==> src/rtl/muldiv_pkg.sv <==
// Shared encodings and constants for the iterative multiply/divide unit.
package muldiv_pkg;

  localparam int DATA_W = 32;

  // Operation encoding as presented on the op port.
  typedef enum logic [1:0] {
    OP_MULT  = 2'b00,
    OP_MULTU = 2'b01,
    OP_DIV   = 2'b10,
    OP_DIVU  = 2'b11
  } op_e;

  // Sequencer states.
  typedef enum logic [1:0] {
    ST_IDLE  = 2'b00,
    ST_RUN   = 2'b01,
    ST_FIXUP = 2'b10
  } state_e;

  // Counter value of the final (32nd) iteration step.
  localparam logic [5:0] LAST_STEP = 6'd31;

  // Two's-complement negate when neg is set; used for magnitudes and sign fixup.
  function automatic logic [DATA_W-1:0] cond_neg(input logic [DATA_W-1:0] v, input logic neg);
    logic [DATA_W-1:0] r;
    if (neg) begin
      r = {DATA_W{1'b0}} - v;
    end else begin
      r = v;
    end
    return r;
  endfunction

endpackage

==> src/rtl/muldiv_div_step.sv <==
// One restoring-division iteration: shift in the next dividend bit,
// compare against the divisor, subtract when it fits, emit quotient bit.
module div_step
  import muldiv_pkg::*;
(
  input  logic [DATA_W-1:0] rem_in,
  input  logic              next_bit,
  input  logic [DATA_W-1:0] divisor,
  output logic [DATA_W-1:0] rem_out,
  output logic              q_bit
);

  logic [DATA_W:0] trial_s;

  // Trial subtraction; the partial remainder stays below the divisor,
  // so the difference always fits in DATA_W bits.
  always_comb begin
    trial_s = {rem_in, next_bit};
    if (trial_s >= {1'b0, divisor}) begin
      q_bit   = 1'b1;
      rem_out = trial_s[DATA_W-1:0] - divisor;
    end else begin
      q_bit   = 1'b0;
      rem_out = trial_s[DATA_W-1:0];
    end
  end

endmodule

==> src/rtl/muldiv_unit.sv <==
// Iterative MULT/MULTU/DIV/DIVU unit owning the architectural HI/LO registers.
// Optional build macro MULDIV_FAST_MULT_EN: multiplies complete combinationally
// in one cycle without asserting busy; divides stay iterative.
module muldiv_unit #(
  parameter int DATA_W = muldiv_pkg::DATA_W
) (
  input  logic              clk,
  input  logic              rst,
  input  logic              start,
  input  logic [1:0]        op,
  input  logic [DATA_W-1:0] rs_val,
  input  logic [DATA_W-1:0] rt_val,
  input  logic              mthi,
  input  logic              mtlo,
  output logic              busy,
  output logic              done,
  output logic              div_by_zero,
  output logic [DATA_W-1:0] hi,
  output logic [DATA_W-1:0] lo
);

  import muldiv_pkg::*;

  state_e              state_r;
  op_e                 op_r;
  logic [5:0]          cnt_r;
  logic [DATA_W-1:0]   a_raw_r;
  logic [DATA_W-1:0]   b_mag_r;
  logic                a_neg_r;
  logic                b_neg_r;
  logic [2*DATA_W-1:0] prod_r;
  logic [DATA_W-1:0]   hi_r;
  logic [DATA_W-1:0]   lo_r;
  logic                busy_r;
  logic                done_r;
  logic                dbz_r;

  logic                in_signed_s;
  logic                a_neg_in_s;
  logic                b_neg_in_s;
  logic [DATA_W-1:0]   a_mag_in_s;
  logic [DATA_W-1:0]   b_mag_in_s;
  logic [DATA_W:0]     mul_sum_s;
  logic [DATA_W-1:0]   div_rem_s;
  logic                div_q_s;
  logic [2*DATA_W-1:0] step_next_s;
  logic [2*DATA_W-1:0] mul_fix_s;
  logic [DATA_W-1:0]   fix_hi_s;
  logic [DATA_W-1:0]   fix_lo_s;
  logic                fix_dbz_s;
  logic                fast_take_s;
  logic [2*DATA_W-1:0] fast_prod_s;

  // Operand sign capture and magnitude conversion at accept time.
  always_comb begin
    in_signed_s = ~op[0];
    a_neg_in_s  = in_signed_s & rs_val[DATA_W-1];
    b_neg_in_s  = in_signed_s & rt_val[DATA_W-1];
    a_mag_in_s  = cond_neg(rs_val, a_neg_in_s);
    b_mag_in_s  = cond_neg(rt_val, b_neg_in_s);
  end

`ifdef MULDIV_FAST_MULT_EN
  // Single-cycle multiply on sign-extended operands (low 64 bits are exact).
  always_comb begin
    fast_take_s = ~op[1];
    fast_prod_s = {{DATA_W{in_signed_s & rs_val[DATA_W-1]}}, rs_val} *
                  {{DATA_W{in_signed_s & rt_val[DATA_W-1]}}, rt_val};
  end
`else
  // Multiplies take the iterative path in this build.
  always_comb begin
    fast_take_s = 1'b0;
    fast_prod_s = {(2*DATA_W){1'b0}};
  end
`endif

  div_step u_div_step (
    .rem_in   (prod_r[2*DATA_W-1:DATA_W]),
    .next_bit (prod_r[DATA_W-1]),
    .divisor  (b_mag_r),
    .rem_out  (div_rem_s),
    .q_bit    (div_q_s)
  );

  // Next value of the shared product/remainder-quotient register for one step.
  always_comb begin
    if (prod_r[0]) begin
      mul_sum_s = {1'b0, prod_r[2*DATA_W-1:DATA_W]} + {1'b0, b_mag_r};
    end else begin
      mul_sum_s = {1'b0, prod_r[2*DATA_W-1:DATA_W]};
    end
    if (op_r[1]) begin
      step_next_s = {div_rem_s, prod_r[DATA_W-2:0], div_q_s};
    end else begin
      step_next_s = {mul_sum_s, prod_r[DATA_W-1:1]};
    end
  end

  // Sign correction and divide-by-zero override for the final result.
  always_comb begin
    if (a_neg_r ^ b_neg_r) begin
      mul_fix_s = {(2*DATA_W){1'b0}} - prod_r;
    end else begin
      mul_fix_s = prod_r;
    end
    case (op_r)
      OP_DIV, OP_DIVU: begin
        if (b_mag_r == {DATA_W{1'b0}}) begin
          fix_hi_s  = a_raw_r;
          fix_lo_s  = {DATA_W{1'b1}};
          fix_dbz_s = 1'b1;
        end else begin
          fix_hi_s  = cond_neg(prod_r[2*DATA_W-1:DATA_W], a_neg_r);
          fix_lo_s  = cond_neg(prod_r[DATA_W-1:0], a_neg_r ^ b_neg_r);
          fix_dbz_s = 1'b0;
        end
      end
      OP_MULT, OP_MULTU: begin
        fix_hi_s  = mul_fix_s[2*DATA_W-1:DATA_W];
        fix_lo_s  = mul_fix_s[DATA_W-1:0];
        fix_dbz_s = 1'b0;
      end
      default: begin
        fix_hi_s  = {DATA_W{1'b0}};
        fix_lo_s  = {DATA_W{1'b0}};
        fix_dbz_s = 1'b0;
      end
    endcase
  end

  // Sequencer, iteration datapath and HI/LO architectural state.
  always_ff @(posedge clk) begin
    if (rst) begin
      state_r <= ST_IDLE;
      op_r    <= OP_MULT;
      cnt_r   <= 6'd0;
      a_raw_r <= {DATA_W{1'b0}};
      b_mag_r <= {DATA_W{1'b0}};
      a_neg_r <= 1'b0;
      b_neg_r <= 1'b0;
      prod_r  <= {(2*DATA_W){1'b0}};
      hi_r    <= {DATA_W{1'b0}};
      lo_r    <= {DATA_W{1'b0}};
      busy_r  <= 1'b0;
      done_r  <= 1'b0;
      dbz_r   <= 1'b0;
    end else begin
      done_r <= 1'b0;
      dbz_r  <= 1'b0;
      case (state_r)
        ST_IDLE: begin
          if (start && fast_take_s) begin
            hi_r   <= fast_prod_s[2*DATA_W-1:DATA_W];
            lo_r   <= fast_prod_s[DATA_W-1:0];
            done_r <= 1'b1;
          end else if (start) begin
            op_r    <= op_e'(op);
            a_raw_r <= rs_val;
            a_neg_r <= a_neg_in_s;
            b_neg_r <= b_neg_in_s;
            b_mag_r <= b_mag_in_s;
            prod_r  <= {{DATA_W{1'b0}}, a_mag_in_s};
            cnt_r   <= 6'd0;
            busy_r  <= 1'b1;
            state_r <= ST_RUN;
          end else begin
            if (mthi) begin
              hi_r <= rs_val;
            end
            if (mtlo) begin
              lo_r <= rs_val;
            end
          end
        end
        ST_RUN: begin
          prod_r <= step_next_s;
          cnt_r  <= cnt_r + 6'd1;
          if (cnt_r == LAST_STEP) begin
            state_r <= ST_FIXUP;
          end
        end
        ST_FIXUP: begin
          hi_r    <= fix_hi_s;
          lo_r    <= fix_lo_s;
          dbz_r   <= fix_dbz_s;
          done_r  <= 1'b1;
          busy_r  <= 1'b0;
          cnt_r   <= 6'd0;
          state_r <= ST_IDLE;
        end
        default: begin
          busy_r  <= 1'b0;
          cnt_r   <= 6'd0;
          state_r <= ST_IDLE;
        end
      endcase
    end
  end

  assign busy        = busy_r;
  assign done        = done_r;
  assign div_by_zero = dbz_r;
  assign hi          = hi_r;
  assign lo          = lo_r;

endmodule

==> config.mk <==
export PLATFORM = ihp-sg13g2
export DESIGN_NAME = muldiv_unit
export DESIGN_NICKNAME = d
export VERILOG_FILES = /design/src/rtl/muldiv_pkg.sv /design/src/rtl/muldiv_div_step.sv /design/src/rtl/muldiv_unit.sv
export SDC_FILE = /design/constraint.sdc
export NUM_CORES = 1
export LEC_CHECK = 0
export BUFFER_PORTS_ARGS = -buffer_cell sg13g2_buf_4
export CAP_MARGIN = 30
export CORE_AREA = 22 22 309 312
export CTS_BUF_LIST = sg13g2_buf_8
export CTS_CLUSTER_SIZE = 5
export DETAILED_ROUTE_END_ITERATION = 8
export DIE_AREA = 0 0 331 334
export GPL_TIMING_DRIVEN = 0
export PLACE_DENSITY = 0.59
export SLEW_MARGIN = 20
export SYNTH_ARGS = -nofsm -noshare
export SYNTH_HDL_FRONTEND = slang
export SYNTH_SLANG_ARGS = --single-unit
==> constraint.sdc <==
create_clock -name clk -period 3.65 [get_ports clk]
set_input_delay 0.365 -clock clk [delete_from_list [all_inputs] [get_ports clk]]
set_output_delay 0.365 -clock clk [all_outputs]
set_load 0.02 [all_outputs]
==> results of run 1 <==
==> layout make-up <==
type	count	area [um^2]
multi-input cells	1934	19200
flip-flops and latches	206	10100
clock inverters	1	5.44
clock buffers	58	1370
inverters	95	524
plain buffers	324	2840
tie cells	206	1500
repair buffers	284	2840
fillers	5207	44000
==> flip-flops by register name (all words and copies together), names as in the netlist <==
name / cells
prod_r: 64
a_raw_r: 32
b_mag_r: 32
hi: 32
lo: 32
cnt_r: 6
state_r: 2
a_neg_r: 1
b_neg_r: 1
busy: 1
div_by_zero: 1
done: 1
op_r: 1
==> cell usage after synthesis, drive strengths merged, types with 14 or more instances <==
library cell | n | area [um^2]
buf | 324 | 2840
nand2 | 313 | 2280
nor2 | 304 | 2220
a21oi | 271 | 2470
o21ai | 211 | 1910
dfrbpq | 206 | 10100
xnor2 | 203 | 2950
nor3 | 102 | 976
inv | 95 | 524
a22oi | 60 | 651
a221oi | 59 | 856
xor2 | 52 | 755
nand2b | 47 | 426
nor2b | 47 | 434
nor4 | 42 | 610
nand3 | 39 | 354
or2 | 35 | 318
mux2 | 31 | 562
a21o | 25 | 318
and2 | 24 | 218
nand4 | 21 | 229
or3 | 14 | 178
==> critical path: stages, from the launching register on <==
cell and delay, ps:
dfrbpq_1 170, buf_4 90, buf_4 90, buf_1 200
inv_1 110, a22oi_1 100, nand4_1 190, buf_2 160
a21o_1 180, nor4_2 300, nor4_1 160, nor4_2 230
nor4_2 130, or2_1 140, buf_8 90, buf_1 220
buf_8 150, buf_1 200, nor2_1 120, xnor2_1 90
o21ai_1 110
==> power groups by stage <==
stage,Clock [mW],Combinational [mW],Sequential [mW]
final,1.92,1.27,3.25
after global routing,2.03,1.37,3.25
after CTS,1.92,1.24,3.25
after detailed placement,0,1.24,3.27
after global placement,0,1.16,3.27
after floorplan,0,0.787,3.28
==> stage by stage <==
stage / setup WS [ps] / hold WS (ps) / power [mW] / instances
5_1_grt: 93.4 / 191 / 6.66 / 3108
6_report: 277 / 227 / 6.43 / 3108
4_1_cts: 385 / 195 / 6.41 / 3108
3_3_place_gp: 781 / 283 / 4.43 / 2873
2_1_floorplan: 1460 / 270 / 4.06 / 2765
3_5_place_dp: 396 / 287 / 4.51 / 3049
==> worst max-delay path by stage <==
| stage | slack, ps | from | to | depth (start not counted) |
|---|---|---|---|---|
| global route | 90 | b_mag_r[15] | prod_r[61] | 18 |
| global placement | 780 | rt_val[0] | b_mag_r[27] | 15 |
| finish | 280 | prod_r[33] | prod_r[61] | 20 |
| floorplan | 1460 | b_mag_r[0] | prod_r[62] | 17 |
| CTS | 390 | b_mag_r[9] | prod_r[61] | 19 |
| detailed placement | 400 | b_mag_r[9] | prod_r[61] | 19 |
==> cell usage in the layout (no fill, tap or decap) <==
master	instances
buf_1	410
nand2_1	312
nor2_1	300
a21oi_1	269
o21ai_1	211
dfrbpq_1	206
tiehi	206
xnor2_1	203
buf_4	134
nor3_1	95
inv_1	92
buf_8	71
a22oi_1	60
a221oi_1	59
xor2_1	52
buf_2	51
nand2b_1	47
nor2b_1	45
nand3_1	39
or2_1	35
mux2_1	31
nor4_1	28
a21o_1	25
and2_1	24
nand4_1	21
nor4_2	14
or3_1	14
or4_1	11
and3_1	11
nand3b_1	8
nor3_2	7
inv_2	4
nor2_2	4
and4_1	3
a21oi_2	2
nor2b_2	2
and3_2	1
nand2_2	1
==> logic make-up (layout without fill, tap and decap cells) <==
family                 Yosys count  after routing
AND/OR/NAND/NOR               1022           1022
AO/OA/AOI/OAI                  626            626
buffers and inverters          419            762
XOR/XNOR                       255            255
flip-flops                     206            206
multiplexers                    31             31
other                            1            206
==> per-layer routing <==
| layer | GRT usage | up-vias | routed length (um) |
|---|---|---|---|
| Metal1 | - | 9632 | - |
| Metal2 | 0.316 | 9636 | 51600 |
| Metal3 | 0.182 | 1247 | 43400 |
| Metal4 | 0.0266 | 40 | 13500 |
| Metal5 | 0.000624 | - | 307 |
==> run_results.csv, run 1 <==
group,metric,value,unit
flow_run,cap_violations,0,
sta,hold_viol_final,0,
global_routing,grt.total_usage,0.127,
finish,num_antenna_cells,0,
power_and_ir_drop,pwr-share-seq,0.505,
clocking,cts_setup_buffers,0,
power_and_ir_drop,p_sw_frac,0.247,
clocking,ctsRootBufferMaster,"buf_8",
critical_path,start_kind,"register",
power_and_ir_drop,p_leak,2900,nW
clocking,htreeDepth,3,
sta,max_freq,296,MHz
critical_path,crit_required,3820,ps
power_and_ir_drop,internal_power,4.84,mW
power_and_ir_drop,comb_power_share,0.197,
clocking,cts.path.max_buffers,3,
power_and_ir_drop,p_per_area,168,nW/um^2
power_and_ir_drop,pwr-share-clk,0.298,
die,fp-row-count,76,
detailed_routing,drc,0,
synth,ys_warn_count,1,
detailed_routing,drt-initial-drc-count,1829,
power_and_ir_drop,irDropWorstVdd,0.0134,V
die,ios,138,
detailed_routing,viasPerCell,6.61,
sta,skew,18.0,ps
critical_path,path_class,"register to register",
die,initial_utilization,0.396,
synth,avgSynthCellArea,12.7,um^2
hold_path,holdPathEnd,"op_r[1]",
detailed_routing,avgRoutedWirePerCell,35.0,um
critical_path,r2r_start,"prod_r[33]",
sta,drv_slew,0,
synth,synth_xor_area_frac,0.113,
hold_path,worstHoldStart,"op[1]",
finish,area_growth,17.5,%
sta,finalSetupViolCount,0,
clocking,ctsResizeCount,0,
synth,netlist_area,32600,um^2
global_routing,first_global_vias,19500,
sta,fin_crit_sh,0.924,
die,n_tap_cell,0,
critical_path,worstPathMaxFanout,8,
detailed_routing,dr.pass1.iters,5,
detailed_routing,ant_nets,0,
critical_path,critPathArrivalTime,3540,ps
finish,final_net_count,3173,
placed_design,dp_hpwl,90500,um
critical_path,r2r-end,"prod_r[61]",
synth,synth-compound-area-share,0.190,
synth,synth.yosys.seq_area_share,0.309,
clocking,clock_sinks,206,
die,die_area,111000,um^2
critical_path,cp-end-kind,"register",
global_routing,antenna_found_initial,0,
status,outcome,"finished clean",
synth,synth-simple-area-share,0.266,
clocking,clk_pin_slew_worst_paths,30,ps
synth,post_synth_inst_count,2560,
finish,finalInstanceArea,38300,um^2
finish,drive_above_1_share,0.0936,
sta,worstMarginPinSlew,558,ps
placed_design,gp_congestion,0.524,
critical_path,reg2reg_slack,280,ps
global_routing,grt_max_degree,9,
critical_path,reg2reg_depth,20,
die,die_h,334,um
clocking,cts_hold_buffers,0,
placed_design,portBuffers,108,
clocking,clock_latency,330,ps
global_routing,grt_pass1_wl,156000,um
placed_design,placed_area,37000,um^2
clocking,cts_tree,"built",
synth,synth_comb_area_leader,"simple AND/OR/NAND/NOR gates",
sta,slew_headroom,0.778,
power_and_ir_drop,p_sw,1.59,mW
sta,fin_crit,3370,ps
synth,ys_ff_latch,206,
die,core,82300,um^2
die,die_x,331,um
synth,synth_mux_area_frac,0.0172,
hold_path,hold_path_depth,3,
synth,yosysUniqueCellTypes,38,
sta,rsz0062_at_grt,"false",
global_routing,grt_overflow_total,0,
finish,final_core_util,0.466,
sta,drv_fanout,0,
sta,tns,0,ps
synth,synth_top_flop_cell,"dfrbpq_1",
clocking,cts_buffers,51,
detailed_routing,drt-total-wl,109000,um
hold_path,hold_path_class,"primary input to register",
detailed_routing,via_count,20600,
(Power assumes the default switching activity.)
==> inputs of run 2 (changes only) <==
--- a/config.mk
+++ b/config.mk
@@ -7,13 +7,13 @@
 export LEC_CHECK = 0
 export BUFFER_PORTS_ARGS = -buffer_cell sg13g2_buf_4
 export CAP_MARGIN = 30
-export CORE_AREA = 22 22 309 312
+export CORE_AREA = 22 22 293 296
 export CTS_BUF_LIST = sg13g2_buf_8
 export CTS_CLUSTER_SIZE = 5
 export DETAILED_ROUTE_END_ITERATION = 8
-export DIE_AREA = 0 0 331 334
+export DIE_AREA = 0 0 315 318
 export GPL_TIMING_DRIVEN = 0
-export PLACE_DENSITY = 0.59
+export PLACE_DENSITY = 0.65
 export SLEW_MARGIN = 20
 export SYNTH_ARGS = -nofsm -noshare
 export SYNTH_HDL_FRONTEND = slang
==> run_results.csv, run 2 (synthesis results as in run 1) <==
group,metric,value,unit
finish,largest_register_ff_count,64,
clocking,cts_setup_buffers,0,
placed_design,gp_congestion,0.575,
clocking,htreeDepth,3,
power_and_ir_drop,p_leak,2370,nW
die,fp-row-count,72,
critical_path,cp-end-kind,"register",
global_routing,grt.total_usage,0.134,
sta,worstMarginPinSlew,563,ps
power_and_ir_drop,p_sw,1.57,mW
detailed_routing,wl_metal4,14800,um
placed_design,pre_cts_slack,406,ps
power_and_ir_drop,irDropWorstVdd,0.00447,V
placed_design,portBuffers,108,
die,die_x,315,um
die,core,73700,um^2
finish,layout_commonest_cell,"buf_1",
power_and_ir_drop,comb_power_share,0.196,
power_and_ir_drop,p_per_area,167,nW/um^2
finish,largest-register,"prod_r",
hold_path,hold_path_class,"primary input to register",
sta,drv_fanout,0,
critical_path,critPathArrivalTime,3470,ps
power_and_ir_drop,pwr-share-clk,0.298,
placed_design,placed_cells,3049,
sta,fin_crit_sh,0.908,
detailed_routing,via_count,20400,
critical_path,worstPathMaxFanout,8,
sta,layout_setup_ws,336,ps
detailed_routing,avgRoutedWirePerCell,33.8,um
die,initial_utilization,0.443,
critical_path,start_kind,"register",
finish,final_cell_mix,"buf_1 (410), nand2_1 (312), nor2_1 (300)",
clocking,cts_buffers,51,
power_and_ir_drop,internal_power,4.84,mW
detailed_routing,ant_nets,0,
sta,finalSetupViolCount,0,
detailed_routing,metal3WireLength,40800,um
finish,drive_above_1_share,0.0936,
die,die_area,100000,um^2
sta,drv_slew,0,
detailed_routing,drt-total-wl,105000,um
finish,final_net_count,3173,
power_and_ir_drop,p_sw_frac,0.245,
clocking,cts_tree,"built",
status,outcome,"finished clean",
clocking,cts_hold_buffers,0,
power_and_ir_drop,pwr-share-seq,0.506,
detailed_routing,wl_metal2,48900,um
global_routing,grt_overflow_total,0,
detailed_routing,viasPerCell,6.56,
sta,hold_ws,240,ps
critical_path,crit_required,3810,ps
die,die_h,318,um
sta,rsz0062_at_grt,"false",
clocking,cts.path.max_buffers,3,
critical_path,path_class,"register to register",
flow_run,cap_violations,0,
detailed_routing,dr.pass1.iters,5,
global_routing,grt_pass1_wl,151000,um
finish,filler_cell_count,4452,
sta,tns,0,ps
die,n_tap_cell,0,
finish,num_antenna_cells,0,
global_routing,antenna_found_initial,0,
sta,fin_crit,3310,ps
clocking,clk_pin_slew_worst_paths,30,ps
sta,skew,15.8,ps
clocking,clock_sinks,206,
die,ios,138,
sta,max_freq,302,MHz
sta,slew_headroom,0.775,
detailed_routing,drt-initial-drc-count,2251,
detailed_routing,drc,0,
global_routing,grt_max_degree,9,
finish,area_growth,17.5,%
placed_design,dp_hpwl,87500,um
clocking,ctsResizeCount,0,
finish,instances_no_fill,3108,
global_routing,first_global_vias,19200,
sta,hold_viol_final,0,
clocking,ctsRootBufferMaster,"buf_8",
finish,final_core_util,0.520,
clocking,clock_latency,310,ps
-- run 2: cell counts in the layout (fill, tap and decap cells not counted) --
No cell type changed its count.
-- run 2: routing by layer --
metal | up-vias | global-route usage | share of wire
Metal1 | 9620 | - | -
Metal2 | 9333 | 0.333 | 0.47
Metal3 | 1368 | 0.190 | 0.39
Metal4 | 68 | 0.0309 | 0.14
Metal5 | - | 0.000377 | 0.0055
-- run 2: metrics by stage --
stage	area [um^2]	total power [mW]
floorplan	34100	4.06
CTS	38300	6.39
detailed placement	37000	4.50
finish	38300	6.41
global route	38300	6.62
global placement	35700	4.41
-- run 2: layout make-up --
type / instances / area [um^2] / area share
flip-flops and latches: 206 / 10100 / 0.263
plain buffers: 324 / 2840 / 0.0742
multi-input cells: 1934 / 19200 / 0.500
clock buffers: 58 / 1370 / 0.0357
repair buffers: 284 / 2840 / 0.0742
clock inverters: 1 / 5.44 / 0.000142
tie cells: 206 / 1500 / 0.0390
inverters: 95 / 524 / 0.0137
-- run 2: power by group through the flow --
stage	sequential [mW]	combinational (mW)	clock, mW
after floorplan	3.28	0.787	0
after global placement	3.27	1.14	0
after detailed placement	3.27	1.23	0
after CTS	3.25	1.23	1.91
after global routing	3.25	1.36	2.00
final	3.25	1.26	1.91
-- run 2: path summary, 6_finish.rpt --
| check | to | from | slack, ps | cells after the start |
|---|---|---|---|---|
| max | prod_r[34] | b_mag_r[9] | 340 | 19 |
| min | b_mag_r[0] | rt_val[0] | 240 | 3 |
| max reg2reg | prod_r[34] | b_mag_r[9] | 340 | 19 |
| min reg2reg | a_raw_r[7] | a_raw_r[7] | 300 | 2 |
-- run 2: worst max-delay path, cell delays in order, from the launching register on --
cell,delay (ps)
dfrbpq_1,170
buf_4,90
buf_1,180
nor2b_1,190
o21ai_1,90
buf_2,110
nor4_1,160
a21o_1,200
nor4_2,100
nor4_1,290
nor4_2,130
nor4_2,280
or2_1,150
buf_8,80
buf_1,230
buf_8,150
buf_1,210
nor2_1,100
xnor2_1,110
o21ai_1,110
==> inputs of run 3 (changes only) <==
--- a/config.mk
+++ b/config.mk
@@ -14,6 +14,7 @@
 export DIE_AREA = 0 0 315 318
 export GPL_TIMING_DRIVEN = 0
 export PLACE_DENSITY = 0.65
+export REMOVE_ABC_BUFFERS = 1
 export SLEW_MARGIN = 20
 export SYNTH_ARGS = -nofsm -noshare
 export SYNTH_HDL_FRONTEND = slang
==> run_results.csv, run 3 (synthesis results as in run 1) <==
group,metric,value,unit
global_routing,antenna_found_initial,0,
placed_design,portBuffers,137,
detailed_routing,drc,0,
finish,num_antenna_cells,0,
sta,fin_crit,3380,ps
power_and_ir_drop,comb_power_share,0.172,
hold_path,worstHoldStart,"op[1]",
die,die_x,315,um
global_routing,global_route.usage.metal3,0.181,
critical_path,critical_path.cell_chain,"buf_1, buf_1, buf_1, nor2b_1, nor4_1, nand3b_1, a21o_1, a21oi_1, nor4_1, nor4_2, nor4_2, or2_1, buf_1, buf_1, buf_2, or3_1, a21oi_1, or4_1",
finish,instances_no_fill,2922,
clocking,cts.path.max_buffers,3,
critical_path,path_class,"register to register",
die,n_tap_cell,0,
critical_path,r2r_start,"prod_r[46]",
finish,layout_commonest_cell,"nand2_1",
power_and_ir_drop,internal_power,4.78,mW
global_routing,metal2_usage,0.281,
sta,fin_crit_sh,0.927,
die,core,73700,um^2
die,die_area,100000,um^2
clocking,clk_pin_slew_worst_paths,30,ps
critical_path,cp-end-kind,"register",
critical_path,crit_required,3830,ps
placed_design,gp_congestion,0.520,
power_and_ir_drop,p_per_area,171,nW/um^2
detailed_routing,dr.pass1.iters,7,
sta,hold_viol_final,0,
power_and_ir_drop,p_leak,2440,nW
die,initial_utilization,0.443,
critical_path,critPathArrivalTime,3560,ps
finish,area_growth,12.5,%
finish,final_cell_mix,"nand2_1 (312), nor2_1 (300), buf_1 (283)",
finish,final_net_count,2987,
die,fp-row-count,72,
sta,finalSetupViolCount,0,
global_routing,grt_pass1_wl,133000,um
critical_path,start_kind,"register",
sta,drv_slew,0,
sta,slew_headroom,0.759,
critical_path,slowest_delay,290,ps
placed_design,placed_cells,2860,
clocking,ctsRootBufferMaster,"buf_8",
detailed_routing,drt-initial-drc-count,1520,
power_and_ir_drop,pwr-share-seq,0.526,
clocking,cts_buffers,51,
power_and_ir_drop,pwr-share-clk,0.303,
detailed_routing,via_count,18800,
global_routing,grt_max_degree,9,
sta,tns,0,ps
critical_path,slowest_stage,"nor4_1",
placed_design,dp_hpwl,72000,um
detailed_routing,ant_nets,0,
die,die_h,318,um
clocking,cts_tree,"built",
finish,finalInstanceArea,36700,um^2
global_routing,grt.total_usage,0.114,
sta,max_freq,296,MHz
power_and_ir_drop,irDropWorstVdd,0.00516,V
status,outcome,"finished clean",
global_routing,grt_overflow_total,0,
hold_path,hold_path_class,"primary input to register",
global_routing,first_global_vias,18100,
detailed_routing,viasPerCell,6.42,
clocking,htreeDepth,3,
detailed_routing,avgRoutedWirePerCell,30.5,um
die,ios,138,
critical_path,cp.buffers_inverters,6,
critical_path,crit_start,"prod_r[46]",
detailed_routing,drt-total-wl,89100,um
sta,drv_fanout,0,
global_routing,grt_use_metal4,0.00337,
critical_path,worstPathMaxFanout,8,
finish,largest_register_ff_count,64,
clocking,clock_latency,300,ps
power_and_ir_drop,p_sw_frac,0.236,
critical_path,cp_common_cell,"buf_1",
global_routing,top_usage_layer,"Metal2",
sta,worstMarginPinSlew,605,ps
critical_path,path_delay_family,"simple AND/OR/NAND/NOR gates",
placed_design,placed_area,35300,um^2
finish,drive_above_1_share,0.0794,
finish,largest-register,"prod_r",
clocking,clock_sinks,206,
flow_run,cap_violations,0,
power_and_ir_drop,p_sw,1.48,mW
sta,skew,13.2,ps
sta,rsz0062_at_grt,"false",
[run 3: cell type report]
type	instances	area, um^2
Timing Repair Buffer	422	4070
Multi-Input combinational cell	1934	19200
Fill cell	4553	37000
Clock inverter	1	5.44
Tie cell	206	1500
Sequential cell	206	10100
Inverter	95	524
Clock buffer	58	1370
[run 3: power groups by stage]
stage	combinational, mW	clock [mW]	sequential [mW]
after floorplan	0.610	0	3.35
after global placement	0.913	0	3.38
after detailed placement	1.05	0	3.32
after CTS	1.06	1.90	3.29
after global routing	1.18	2.00	3.30
final	1.08	1.90	3.30
[run 3: final timing paths]
| kind | end | slack (ps) | cells after the start |
|---|---|---|---|
| min | op_r[1] | 230 | 3 |
| max | prod_r[60] | 270 | 18 |
| max reg2reg | prod_r[60] | 270 | 18 |
| min reg2reg | a_raw_r[27] | 290 | 2 |
[run 3: worst register-to-register path, stage by stage (launching register included)]
cell      delay (ps)
dfrbpq_1         170
buf_1            200
buf_1            180
buf_1            200
nor2b_1          190
nor4_1            90
nand3b_1          80
a21o_1           150
a21oi_1          140
nor4_1           290
nor4_2           110
nor4_2           280
or2_1            140
buf_1            190
buf_1            250
buf_2            210
or3_1            120
a21oi_1           70
or4_1            210
[run 3: metal layers]
layer | wire length [um] | part of all wire
Metal5 | 303 | 0.0034
Metal2 | 43300 | 0.49
Metal4 | 6010 | 0.067
Metal3 | 39500 | 0.44
[run 3: repair_timing]
| item | CTS | global route |
|---|---|---|
| setup buffers | 0 | 3 |
| setup endpoints to repair | 0 | 5 |
| hold buffers | 0 | 0 |
| gates resized for setup | 0 | 1 |
[run 3: per-stage QoR]
stage          total power, mW  setup slack (ps)  hold WS [ps]   util
2_1_floorplan             3.96               575           268      -
3_3_place_gp              4.29             -1790           277  0.452
3_5_place_dp              4.37               257           286  0.479
4_1_cts                   6.25               234           198  0.498
5_1_grt                   6.48              54.1           203  0.498
6_report                  6.27               267           235  0.498
